===== src/rtl/mem_pkg.sv =====
// Shared definitions for the IF/LS main-memory arbiter.
package mem_pkg;

  localparam int unsigned WORD_SIZE   = 32;
  localparam int unsigned MEMORY_BITS = 5;

  typedef enum logic [1:0] {
    ST_IDLE   = 2'd0,
    ST_ACCESS = 2'd1,
    ST_RESP   = 2'd2
  } state_t;

  localparam logic GNT_IF = 1'b0;
  localparam logic GNT_LS = 1'b1;

endpackage


===== src/rtl/mem_arb_pick.sv =====
// Combinational winner select between IF and LS requesters.
// MEM_ARB_ROUND_ROBIN_EN selects round-robin on collisions; otherwise LS has fixed priority.
module mem_arb_pick
  import mem_pkg::*;
(
  input  logic if_req,
  input  logic ls_req,
`ifdef MEM_ARB_ROUND_ROBIN_EN
  input  logic last_ls,
`endif
  output logic win_ls,
  output logic any
);

  always_comb begin
    any = if_req | ls_req;
`ifdef MEM_ARB_ROUND_ROBIN_EN
    // On a collision the requester not granted last time wins.
    if (if_req && ls_req)
      win_ls = (last_ls == GNT_LS) ? GNT_IF : GNT_LS;
    else
      win_ls = ls_req ? GNT_LS : GNT_IF;
`else
    win_ls = ls_req ? GNT_LS : GNT_IF;
`endif
  end

endmodule


===== src/rtl/mem_arbiter.sv =====
// Shares the single-port main memory between IF and LS: IDLE -> ACCESS -> RESP.
// Build option: MEM_ARB_ROUND_ROBIN_EN enables round-robin arbitration on collisions.
module mem_arbiter #(
  parameter int unsigned WORD_SIZE   = mem_pkg::WORD_SIZE,
  parameter int unsigned MEMORY_BITS = mem_pkg::MEMORY_BITS
) (
  input  logic                   clk,
  input  logic                   reset,
  input  logic                   if_req,
  input  logic [MEMORY_BITS-1:0] if_addr,
  output logic                   if_done,
  output logic [WORD_SIZE-1:0]   if_rdata,
  input  logic                   ls_req,
  input  logic                   ls_we,
  input  logic [MEMORY_BITS-1:0] ls_addr,
  input  logic [WORD_SIZE-1:0]   ls_wdata,
  output logic                   ls_done,
  output logic [WORD_SIZE-1:0]   ls_rdata,
  output logic [MEMORY_BITS-1:0] mem_address,
  output logic                   mem_write,
  output logic                   mem_read,
  output logic [WORD_SIZE-1:0]   mem_wdata,
  input  logic [WORD_SIZE-1:0]   mem_rdata,
  output logic                   busy,
  output logic                   grant_ls
);

  import mem_pkg::*;

  state_t state;
  logic   win_ls;
  logic   any;

`ifdef MEM_ARB_ROUND_ROBIN_EN
  logic last_ls;
`endif

  mem_arb_pick u_pick (
    .if_req  (if_req),
    .ls_req  (ls_req),
`ifdef MEM_ARB_ROUND_ROBIN_EN
    .last_ls (last_ls),
`endif
    .win_ls  (win_ls),
    .any     (any)
  );

  always_ff @(posedge clk) begin
    if (reset) begin
      state       <= ST_IDLE;
      if_done     <= 1'b0;
      ls_done     <= 1'b0;
      if_rdata    <= '0;
      ls_rdata    <= '0;
      mem_address <= '0;
      mem_write   <= 1'b0;
      mem_read    <= 1'b0;
      mem_wdata   <= '0;
      busy        <= 1'b0;
      grant_ls    <= GNT_IF;
`ifdef MEM_ARB_ROUND_ROBIN_EN
      last_ls     <= GNT_IF;
`endif
    end else begin
      case (state)
        ST_IDLE: begin
          if_done <= 1'b0;
          ls_done <= 1'b0;
          if (any) begin
            state    <= ST_ACCESS;
            busy     <= 1'b1;
            grant_ls <= win_ls;
`ifdef MEM_ARB_ROUND_ROBIN_EN
            last_ls  <= win_ls;
`endif
            if (win_ls == GNT_LS) begin
              mem_address <= ls_addr;
              mem_write   <= ls_we;
              mem_read    <= ~ls_we;
              // Write data only tracks LS writes; it holds across reads.
              if (ls_we)
                mem_wdata <= ls_wdata;
            end else begin
              mem_address <= if_addr;
              mem_write   <= 1'b0;
              mem_read    <= 1'b1;
            end
          end else begin
            mem_write <= 1'b0;
            mem_read  <= 1'b0;
          end
        end
        ST_ACCESS: begin
          // Memory updated mem_rdata at the mid-cycle negedge; capture it now.
          mem_write <= 1'b0;
          mem_read  <= 1'b0;
          state     <= ST_RESP;
          if (grant_ls == GNT_LS) begin
            ls_done <= 1'b1;
            if (mem_read)
              ls_rdata <= mem_rdata;
          end else begin
            if_done  <= 1'b1;
            if_rdata <= mem_rdata;
          end
        end
        ST_RESP: begin
          if_done <= 1'b0;
          ls_done <= 1'b0;
          busy    <= 1'b0;
          state   <= ST_IDLE;
        end
        default: begin
          state     <= ST_IDLE;
          mem_write <= 1'b0;
          mem_read  <= 1'b0;
          if_done   <= 1'b0;
          ls_done   <= 1'b0;
          busy      <= 1'b0;
        end
      endcase
    end
  end

endmodule

===== config.mk =====
export PLATFORM = asap7
export DESIGN_NAME = mem_arbiter
export DESIGN_NICKNAME = d
export VERILOG_FILES = /design/src/rtl/mem_pkg.sv /design/src/rtl/mem_arb_pick.sv /design/src/rtl/mem_arbiter.sv
export SDC_FILE = /design/constraint.sdc
export NUM_CORES = 1
export LEC_CHECK = 0
export BUFFER_PORTS_ARGS = -buffer_cell BUFx4_ASAP7_75t_R
export CAP_MARGIN = 20
export CORE_MARGIN = 1.5
export CORE_UTILIZATION = 46
export CORNER = TC
export DETAILED_ROUTE_END_ITERATION = 12
export GPL_TIMING_DRIVEN = 1
export PLACE_DENSITY = 0.77
export SLEW_MARGIN = 0
export SYNTH_ARGS = -nofsm -noshare
export SYNTH_HDL_FRONTEND = slang
export SYNTH_SLANG_ARGS = --single-unit

===== constraint.sdc =====
# times in ps, capacitances in fF
create_clock -name clk -period 200 [get_ports clk]
set_input_delay 0 -clock clk [delete_from_list [all_inputs] [get_ports clk]]
set_output_delay 0 -clock clk [all_outputs]
set_load 0.5 [all_outputs]

==> load_flow_metrics.sql, run 1 <==
INSERT INTO impl_metrics (metric_group, metric, value, unit) VALUES
('clock_network', 'clk_path_buf_depth', '2', ''),
('sta', 'period_share', '1.11', ''),
('finish', 'layout.cells.most_common', 'BUFx4', ''),
('worst_setup_path', 'critical_path_cell_by_cell', 'BUFx3 > INVx3 > AND4x2 > BUFx6f > OA211x2', ''),
('worst_setup_path', 'critical_path_arrival', '276', 'ps'),
('floorplan', 'die-area', '224', 'sq um'),
('min_path', 'hold_startpoint', 'ls_wdata[17]', ''),
('global_route', 'grt_pass1_vias', '5824', ''),
('finish', 'areaGrowthSynthToFinish', '53.0', '%'),
('sta', 'fin_crit', '222', 'ps'),
('clock_network', 'clock_tree_from_tritoncts', 'done', ''),
('floorplan', 'std_cell_rows', '43', ''),
('detailed_routing', 'drt-vias-per-instance', '6.80', ''),
('clock_network', 'clkTransAtPathRegs', '31', 'ps'),
('worst_setup_path', 'timing.critical_path.slowest_stage_cell', 'DFFHQNx2', ''),
('floorplan', 'floorplan.io_pins', '186', ''),
('status', 'outcome', 'finished with violations', ''),
('sta', 'setup_ws', '-21.7', 'ps'),
('worst_setup_path', 'regToRegStartpoint', 'state[0]', ''),
('worst_setup_path', 'crit_family', 'flip-flops', ''),
('run', 'drv.max_cap_violation_count', '0', ''),
('detailed_routing', 'route.m4.wl', '212', 'um'),
('finish', 'final.fill_count', '635', ''),
('sta', 'clock_skew', '4.96', 'ps'),
('finish', 'finish.net_count', '916', ''),
('sta', 'fin_hold_ws', '2.51', 'ps'),
('yosys', 'post_synth_num_cell_types', '23', ''),
('clock_network', 'worst_skew_pair.late_latency', '67', 'ps'),
('placement', 'dp_cells', '747', ''),
('detailed_routing', 'drt_pass1_iterations', '3', ''),
('worst_setup_path', 'critPathLaunchType', 'flop', ''),
('power', 'irDropWorstVdd', '7.61', 'mV'),
('worst_setup_path', 'cp-startpoint', 'state[0]', ''),
('floorplan', 'die_y', '15.0', 'um'),
('global_route', 'maximum_number_of_pins_on_one_net_before_global_route_repair', '67', ''),
('finish', 'num_antenna_cells', '0', ''),
('floorplan', 'effective_utilization_at_floorplan', '0.476', ''),
('worst_setup_path', 'critPathMaxStageDelay', '71', 'ps'),
('power', 'leakage', '105', 'nW'),
('yosys', 'synth.yosys.warnings', '1', ''),
('placement', 'dp.final_hpwl', '1.25', 'mm'),
('global_route', 'grt-ovfl-total', '0', ''),
('sta', 'grt_setup_unrepaired', 'true', ''),
('global_route', 'gr-usage-all-layers', '0.0990', ''),
('placement', 'port_buffers', '185', ''),
('status', 'failed_checks', 'negative setup slack', ''),
('yosys', 'postSynthRegisterBits', '109', ''),
('sta', 'fmax', '4510', 'MHz'),
('finish', 'finish.cell_count_without_fillers', '927', ''),
('floorplan', 'die_width', '15.0', 'um'),
('worst_setup_path', 'worst_case_reg_to_reg_path_depth', '5', ''),
('sta', 'timing.final.setup_violations', '102', ''),
('clock_network', 'cts_inserted_buffers', '9', ''),
('worst_setup_path', 'critical_path_buf_inv_count', '3', ''),
('yosys', 'synth_area', '65.9', 'sq um'),
('detailed_routing', 'drc_violation_count_after_routing', '0', ''),
('finish', 'layout.cells.most_common_list', 'BUFx4 (194), BUFx2 (152), INVx1 (111), DFFHQNx1 (107), OA211x2 (102)', ''),
('sta', 'report.final.hold_viol_count', '0', ''),
('min_path', 'min_path_cells', '4', ''),
('worst_setup_path', 'critical_path_cell_count', '5', ''),
('floorplan', 'core_area', '139', 'sq um'),
('sta', 'slew_viol_final', '0', ''),
('detailed_routing', 'ant_nets', '0', ''),
('yosys', 'postSynthAreaPerCell', '0.132', 'sq um'),
('power', 'power.density_cell_area', '14200', 'nW/um^2'),
('yosys', 'synth_cells', '501', ''),
('detailed_routing', 'first_iter_violations', '127', ''),
('detailed_routing', 'm3_wirelength', '958', 'um'),
('clock_network', 'cts.sink_count', '109', ''),
('detailed_routing', 'm2_length', '678', 'um'),
('power', 'total_power', '1.43', 'mW');
metal layers:
metal | global-route usage | vias to the layer above
M1 | - | 2405
M3 | 0.197 | 504
M4 | 0.0351 | 135
M5 | 0.0541 | 0
M2 | 0.199 | 3264
M6 | 0 | 0
M7 | 0 | -
cell families after synthesis:
group	share of synthesized area
flip-flops	0.482
AND/OR/NAND/NOR	0.172
AO/OA/AOI/OAI	0.206
buffers and inverters	0.140
power breakdown:
part	leakage [nW]	switching (mW)	total (mW)	internal, mW
Combinational	78.7	0.145	0.378	0.233
Clock	1.99	0.207	0.341	0.135
Sequential	24.4	0.0145	0.715	0.700
area by class of cell:
type	count	area (sq um)	area share
clock inverters	3	0.219	0.00217
well taps	86	2.51	0.0249
clock buffers	12	1.40	0.0139
flip-flops and latches	109	31.8	0.315
inverters	115	5.15	0.0510
multi-input cells	228	25.0	0.248
repair buffers	374	34.7	0.344
worst register-to-register path, stage delays in order (launching register included):
cell and delay (ps):
DFFHQNx2 71, BUFx3 26, INVx3 9, AND4x2 47
BUFx6f 27, OA211x2 30
per-stage QoR:
stage                     setup TNS, ps   util  instance area (sq um)
final                             -1587  0.728                    101
after global routing              -2200  0.728                    101
after CTS                          -778  0.708                   98.1
after detailed placement           -694  0.621                   86.1
after global placement             -478  0.621                   86.1
after floorplan                    -309      -                   66.6
path summary, 6_finish.rpt:
| check | slack, ps | to |
|---|---|---|
| worst max-delay path | -22 | ls_rdata[10] |
| worst min-delay path | 3 | mem_wdata[17] |
| worst max register to register | -22 | ls_rdata[10] |
| worst min register to register | 59 | mem_address[4] |
what timing repair did:
item                                    in CTS  in global routing
gates resized for setup                     11                 11
endpoints found under the setup margin     103                104
hold buffers                               130                 21
pin swaps                                    0                  4
hold endpoints to repair                   106                 21
setup buffers                                3                  5
cloned                                       1                  5
Yosys cell counts:
library cell | instances | area (sq um)
AO21x1 | 2 | 0.175
BUFx6f | 5 | 0.729
AO32x1 | 1 | 0.117
AOI211x1 | 5 | 0.875
OR5x1 | 32 | 3.73
NAND2x1 | 7 | 0.612
AND3x1 | 3 | 0.262
BUFx2 | 32 | 2.33
BUFx3 | 11 | 0.962
AND2x2 | 4 | 0.350
INVx2 | 1 | 0.0583
BUFx4f | 1 | 0.117
DFFHQNx1 | 109 | 31.8
AOI21x1 | 1 | 0.117
INVx3 | 1 | 0.0729
OR3x2 | 1 | 0.102
OA21x2 | 3 | 0.306
OA211x2 | 102 | 11.9
OR2x2 | 32 | 2.80
OR4x1 | 32 | 3.27
AND4x1 | 2 | 0.204
INVx1 | 113 | 4.94
OAI21x1 | 1 | 0.117
sequential cells by signal, indices dropped and copies added (netlist names):
register and cells:
grant_ls 1, if_done 1, mem_write 1, mem_read 1, state 2, mem_wdata 32
if_rdata 32, busy 1, ls_done 1, ls_rdata 32, mem_address 5
No activity file was read; power rests on OpenSTA's default activity.
==> run 2, diff against run 1 <==
Settings changed: GPL_TIMING_DRIVEN 1 to not set, HOLD_SLACK_MARGIN set to 12.0.
==> run 2 against run 1 <==
Net effect:
- the run still ends with negative setup slack unresolved
- wire length rose by 5.3%
- power rose by 1.9%
- sequential cell count did not move
- via count rose by 3.3%
- hold slack improved by 11 ps
- combinational power rose by 6.6%
- design area rose by 4.4%
- die area did not move
- global-route usage rose by 0.26 points
==> load_flow_metrics.sql, run 2 (synthesized netlist as in run 1, its figures left out) <==
INSERT INTO impl_metrics (metric_group, metric, value, unit) VALUES
('detailed_routing', 'routed_wl', '2.10', 'mm'),
('finish', 'finish.net_count', '968', ''),
('sta', 'grt_setup_unrepaired', 'true', ''),
('sta', 'slew_headroom', '0.747', ''),
('run', 'drv.max_cap_violation_count', '0', ''),
('power', 'leakage', '110', 'nW'),
('placement', 'pre_cts_slack', '-12.9', 'ps'),
('global_route', 'maximum_number_of_pins_on_one_net_before_global_route_repair', '67', ''),
('detailed_routing', 'ant_nets', '0', ''),
('floorplan', 'die_width', '15.0', 'um'),
('finish', 'finish.cell_count_without_fillers', '979', ''),
('status', 'outcome', 'finished with violations', ''),
('finish', 'final_layout_size_suffix_gt1_frac', '0.664', ''),
('detailed_routing', 'drt-vias-per-instance', '6.66', ''),
('min_path', 'hold_path_class', 'in2reg', ''),
('placement', 'dp.final_hpwl', '1.25', 'mm'),
('floorplan', 'core_area', '139', 'sq um'),
('power', 'power.density_cell_area', '13900', 'nW/um^2'),
('detailed_routing', 'average_detailed_routed_wire_length_per_instance', '2.14', 'um'),
('placement', 'gp_congestion', '0.545', ''),
('placement', 'port_buffers', '185', ''),
('clock_network', 'clock_tree_from_tritoncts', 'done', ''),
('sta', 'worstMarginPinSlew', '81.0', 'ps'),
('worst_setup_path', 'path_type_of_the_worst_setup_path', 'reg2reg', ''),
('global_route', 'grt_pass1_vias', '6039', ''),
('finish', 'layout.cells.most_common_list', 'BUFx2 (200), BUFx4 (194), INVx1 (111), DFFHQNx1 (107), OA211x2 (102)', ''),
('worst_setup_path', 'worst_case_reg_to_reg_path_depth', '4', ''),
('worst_setup_path', 'timing.critical_path.required', '267', 'ps'),
('sta', 'clock_skew', '5.06', 'ps'),
('sta', 'fin_crit', '225', 'ps'),
('worst_setup_path', 'critPathLaunchType', 'flop', ''),
('worst_setup_path', 'critical_path_arrival', '292', 'ps'),
('worst_setup_path', 'timing.reg2reg.setup_slack', '-25', 'ps'),
('worst_setup_path', 'regToRegStartpoint', 'state[0]', ''),
('worst_setup_path', 'critPathCaptureType', 'flop', ''),
('clock_network', 'cts_inserted_buffers', '9', ''),
('placement', 'placedInstanceArea', '86.1', 'sq um'),
('finish', 'num_antenna_cells', '0', ''),
('sta', 'timing.final.setup_violations', '103', ''),
('power', 'total_power', '1.46', 'mW'),
('global_route', 'gr-usage-all-layers', '0.102', ''),
('worst_setup_path', 'reg2reg_to', 'ls_rdata[13]', ''),
('detailed_routing', 'drc_violation_count_after_routing', '0', ''),
('sta', 'period_share', '1.13', ''),
('clock_network', 'cts_root_buf', 'BUFx4', ''),
('sta', 'setup_ws', '-25.1', 'ps'),
('placement', 'dp_cells', '747', ''),
('status', 'failed_checks', 'negative setup slack', ''),
('global_route', 'grt_pass1_wl', '2.98', 'mm'),
('worst_setup_path', 'critical_path.max_fanout', '33', ''),
('sta', 'finalSetupTns', '-1964', 'ps'),
('finish', 'stdcell_area', '105', 'sq um'),
('sta', 'report.final.hold_viol_count', '0', ''),
('detailed_routing', 'first_iter_violations', '136', ''),
('finish', 'final.fill_count', '590', ''),
('clock_network', 'cts.sink_count', '109', ''),
('floorplan', 'die-area', '224', 'sq um'),
('finish', 'reg.largest.list', 'if_rdata (32), ls_rdata (32), mem_wdata (32)', ''),
('worst_setup_path', 'worstSetupEndpoint', 'ls_rdata[13]', ''),
('clock_network', 'clkTransAtPathRegs', '30', 'ps'),
('detailed_routing', 'route.vias.total', '6516', ''),
('clock_network', 'ctsHtreeMaxLevel', '3', ''),
('floorplan', 'effective_utilization_at_floorplan', '0.476', ''),
('detailed_routing', 'drt_pass1_iterations', '4', ''),
('clock_network', 'clk_path_buf_depth', '2', ''),
('floorplan', 'die_y', '15.0', 'um'),
('finish', 'areaGrowthSynthToFinish', '59.7', '%'),
('worst_setup_path', 'cp-startpoint', 'state[0]', ''),
('floorplan', 'floorplan.io_pins', '186', ''),
('finish', 'layout.cells.most_common', 'BUFx2', ''),
('global_route', 'grt-ovfl-total', '0', ''),
('power', 'irDropWorstVdd', '6.94', 'mV'),
('sta', 'slew_viol_final', '0', ''),
('clock_network', 'worst_skew_pair.late_latency', '67', 'ps'),
('floorplan', 'std_cell_rows', '43', ''),
('sta', 'fmax', '4440', 'MHz');
## run 2: cell count changes in the layout (fill, tap and decap cells not counted), sizes merged
cell  change
BUF      +52
## run 2: timing repair
action / 4_1_cts / 5_1_grt
setup buffers: 3 / 5
setup endpoints to repair: 103 / 104
gates resized for setup: 11 / 28
gates cloned: 1 / 9
pin swaps: 0 / 4
hold endpoints to repair: 107 / 38
hold buffers: 156 / 43
## run 2: area by class of cell
| cell class | instances | area, sq um | share of cell area |
|---|---|---|---|
| timing repair buffer | 426 | 39.0 | 0.371 |
| sequential | 109 | 31.8 | 0.302 |
| multi-input combinational | 228 | 25.2 | 0.239 |
| inverter | 115 | 5.15 | 0.0489 |
| tap | 86 | 2.51 | 0.0238 |
| clock buffer | 12 | 1.40 | 0.0133 |
| clock inverter | 3 | 0.219 | 0.00208 |
## run 2: per-stage QoR
stage | hold slack [ps] | util
floorplan | 15.0 | -
global placement | 26.4 | 0.621
detailed placement | 27.6 | 0.621
CTS | -22.3 | 0.721
global route | 12.1 | 0.760
finish | 13.7 | 0.760
## run 2: layer usage
metal / routed length [um] / vias up / global-route usage
M1: - / 2509 / -
M2: 695 / 3376 / 0.204
M3: 1040 / 494 / 0.208
M4: 224 / 137 / 0.0341
M5: 137 / 0 / 0.0498
M6: 0 / 0 / 0
M7: 0 / - / 0
## run 2: critical path, stage by stage (launching register included)
cell and delay (ps):
DFFHQNx2 70, BUFx4f 28, BUFx16f 24, OR5x1 53
OA211x2 37
## run 2: power breakdown
part           switching [mW]  internal (mW)  total, mW
Clock                   0.208          0.135      0.343
Sequential             0.0148          0.700      0.715
Combinational           0.152          0.251      0.403
Total                   0.375           1.09       1.46
## run 2: how the worst min path moves through the flow
stage / start / endpoint / cells after the start / slack, ps
floorplan: reset / grant_ls / 2 / 15
global placement: reset / grant_ls / 2 / 26
detailed placement: reset / grant_ls / 2 / 28
CTS: ls_addr[2] / mem_address[2] / 4 / -22
global route: ls_addr[2] / mem_address[2] / 6 / 12
finish: ls_addr[2] / mem_address[2] / 6 / 14
==> run 3, diff against run 2 <==
Settings changed: SETUP_SLACK_MARGIN set to 15.0.
==> run 3 against run 2 <==
Net effect:
- the flow still finishes with violations (negative setup slack)
- sequential cell count did not move
- final cell count fell by 0.61%
- register-to-register slack improved by 3 ps
- design area fell by 0.18%
- hold slack improved by 1.1 ps
- count of clock-buffer cells in the layout rose by 4
- critical path depth fell by 1
- die area did not move
- non-clock buffer count fell by 7
- sequential share of layout area rose by 0.068 points
- maximum frequency rose by 1.2%
- clock skew fell by 1.2 ps
- largest cell class unchanged
==> load_flow_metrics.sql, run 3 (synthesized netlist as in run 1, its figures left out) <==
INSERT INTO impl_metrics (metric_group, metric, value, unit) VALUES
('sta', 'finalSetupTns', '-1303', 'ps'),
('worst_setup_path', 'cp-startpoint', 'state[0]', ''),
('worst_setup_path', 'timing.reg2reg.setup_slack', '-22', 'ps'),
('worst_setup_path', 'critPathCaptureType', 'flop', ''),
('finish', 'finish.net_count', '961', ''),
('min_path', 'hold_path_class', 'in2reg', ''),
('status', 'failed_checks', 'negative setup slack', ''),
('worst_setup_path', 'worstSetupEndpoint', 'ls_rdata[19]', ''),
('worst_setup_path', 'path_type_of_the_worst_setup_path', 'reg2reg', ''),
('worst_setup_path', 'critical_path_arrival', '287', 'ps'),
('worst_setup_path', 'critPathMaxStageDelay', '82', 'ps'),
('worst_setup_path', 'critical_path_cell_count', '3', ''),
('detailed_routing', 'drc_violation_count_after_routing', '0', ''),
('floorplan', 'core_area', '139', 'sq um'),
('floorplan', 'die_width', '15.0', 'um'),
('sta', 'slew_viol_final', '0', ''),
('global_route', 'grt-ovfl-total', '0', ''),
('worst_setup_path', 'timing.critical_path.slowest_stage_cell', 'DFFHQNx2', ''),
('clock_network', 'clock_tree_from_tritoncts', 'done', ''),
('clock_network', 'ctsHtreeMaxLevel', '3', ''),
('global_route', 'grt_pass1_wl', '2.96', 'mm'),
('detailed_routing', 'routed_wl', '2.05', 'mm'),
('status', 'outcome', 'finished with violations', ''),
('worst_setup_path', 'reg2reg_to', 'ls_rdata[19]', ''),
('finish', 'stdcell_area', '105', 'sq um'),
('sta', 'fin_crit', '222', 'ps'),
('sta', 'period_share', '1.11', ''),
('worst_setup_path', 'worst_case_reg_to_reg_path_depth', '3', ''),
('finish', 'num_antenna_cells', '0', ''),
('finish', 'final_layout_size_suffix_gt1_frac', '0.662', ''),
('worst_setup_path', 'crit_family', 'flip-flops', ''),
('placement', 'dp.final_hpwl', '1.25', 'mm'),
('detailed_routing', 'route.vias.total', '6481', ''),
('sta', 'fmax', '4500', 'MHz'),
('global_route', 'grt_pass1_vias', '5794', ''),
('detailed_routing', 'drt-vias-per-instance', '6.66', ''),
('power', 'irDropWorstVdd', '7.72', 'mV'),
('placement', 'pre_cts_slack', '-15.4', 'ps'),
('worst_setup_path', 'critical_path.max_fanout', '37', ''),
('sta', 'slew_headroom', '0.726', ''),
('global_route', 'gr-usage-all-layers', '0.101', ''),
('worst_setup_path', 'critical_path_buf_inv_count', '1', ''),
('floorplan', 'effective_utilization_at_floorplan', '0.476', ''),
('sta', 'report.final.hold_viol_count', '0', ''),
('placement', 'placedInstanceArea', '85.9', 'sq um'),
('power', 'power.density_cell_area', '14600', 'nW/um^2'),
('sta', 'grt_setup_unrepaired', 'true', ''),
('clock_network', 'clk_path_buf_depth', '2', ''),
('detailed_routing', 'drt_pass1_iterations', '3', ''),
('detailed_routing', 'average_detailed_routed_wire_length_per_instance', '2.11', 'um'),
('power', 'leakage', '110', 'nW'),
('placement', 'port_buffers', '185', ''),
('worst_setup_path', 'critical_path_cell_by_cell', 'BUFx10 > OR5x1 > OA211x2', ''),
('finish', 'reg.largest.list', 'if_rdata (32), ls_rdata (32), mem_wdata (32)', ''),
('clock_network', 'cts_inserted_buffers', '9', ''),
('worst_setup_path', 'critPathLaunchType', 'flop', ''),
('worst_setup_path', 'regToRegStartpoint', 'state[0]', ''),
('detailed_routing', 'ant_nets', '0', ''),
('placement', 'gp_congestion', '0.533', ''),
('finish', 'layout.cells.most_common_list', 'BUFx2 (201), BUFx4 (194), INVx1 (111), DFFHQNx1 (106), OA211x2 (102)', ''),
('clock_network', 'cts_root_buf', 'BUFx4', ''),
('placement', 'dp_cells', '745', ''),
('detailed_routing', 'first_iter_violations', '194', ''),
('clock_network', 'worst_skew_pair.late_latency', '66', 'ps'),
('floorplan', 'die-area', '224', 'sq um'),
('sta', 'setup_ws', '-22.4', 'ps'),
('floorplan', 'floorplan.io_pins', '186', ''),
('sta', 'worstMarginPinSlew', '87.6', 'ps'),
('floorplan', 'std_cell_rows', '43', ''),
('finish', 'layout.cells.most_common', 'BUFx2', ''),
('global_route', 'maximum_number_of_pins_on_one_net_before_global_route_repair', '40', ''),
('clock_network', 'cts.sink_count', '109', ''),
('sta', 'fin_hold_ws', '14.8', 'ps'),
('sta', 'timing.final.setup_violations', '103', ''),
('sta', 'clock_skew', '3.89', 'ps'),
('finish', 'finish.cell_count_without_fillers', '973', ''),
('run', 'drv.max_cap_violation_count', '0', ''),
('worst_setup_path', 'timing.critical_path.required', '264', 'ps'),
('floorplan', 'die_y', '15.0', 'um'),
('clock_network', 'clkTransAtPathRegs', '30', 'ps'),
('min_path', 'min_path_cells', '6', ''),
('finish', 'areaGrowthSynthToFinish', '59.4', '%');
run 3: cell types whose count changed in the layout (fill, tap and decap cells not counted), moves of 2 or more:
cell    change
BUFx4f      +2
BUFx6f      -2
INVx3       -5
BUFx3       -6
BUFx10      +2
run 3: layer usage:
metal | track usage | wire [um]
M2 | 0.203 | 674
M3 | 0.211 | 1040
M4 | 0.0311 | 213
M5 | 0.0458 | 129
M6 | 0 | 0
M7 | 0 | 0
run 3: through the flow:
stage          power (mW)   util
2_1_floorplan       0.920      -
3_5_place_dp         1.05  0.620
4_1_cts              1.51  0.725
5_1_grt              1.57  0.758
6_report             1.54  0.758
3_3_place_gp         1.04  0.620
run 3: worst min path at each step:
stage                     slack (ps)              to        from
after floorplan                   15        grant_ls       reset
after CTS                        -22  mem_address[2]  ls_addr[2]
after global placement            27        grant_ls       reset
after global routing              13  mem_address[0]  ls_addr[0]
after detailed placement          27        grant_ls       reset
final                             15  mem_address[0]  ls_addr[0]
run 3: where the power goes:
group	total, mW	switching [mW]	leakage [nW]	internal [mW]
clock network	0.425	0.209	3.05	0.217
registers	0.716	0.0159	24.4	0.700
logic	0.397	0.150	82.1	0.247
run 3: cell type report:
class	count	area, sq um
timing repair buffer	419	38.2
fill	596	33.5
sequential	109	31.8
multi-input combinational	228	25.1
inverter	115	5.16
tap	86	2.51
clock buffer	16	2.27
run 3: worst reg2reg max path: cells and delay by family, from the launching register on:
family | cells | stage delay [ps]
flip-flops | 1 | 82
buffers and inverters | 1 | 40
AO/OA/AOI/OAI | 1 | 36
AND/OR/NAND/NOR | 1 | 62
run 3: timing repair:
action,CTS,global route
gates resized for setup,17,10
hold endpoints to repair,107,37
endpoints found under the setup margin,103,106
cloned,3,3
pin swaps,0,1
hold buffers,154,46
setup buffers,2,4
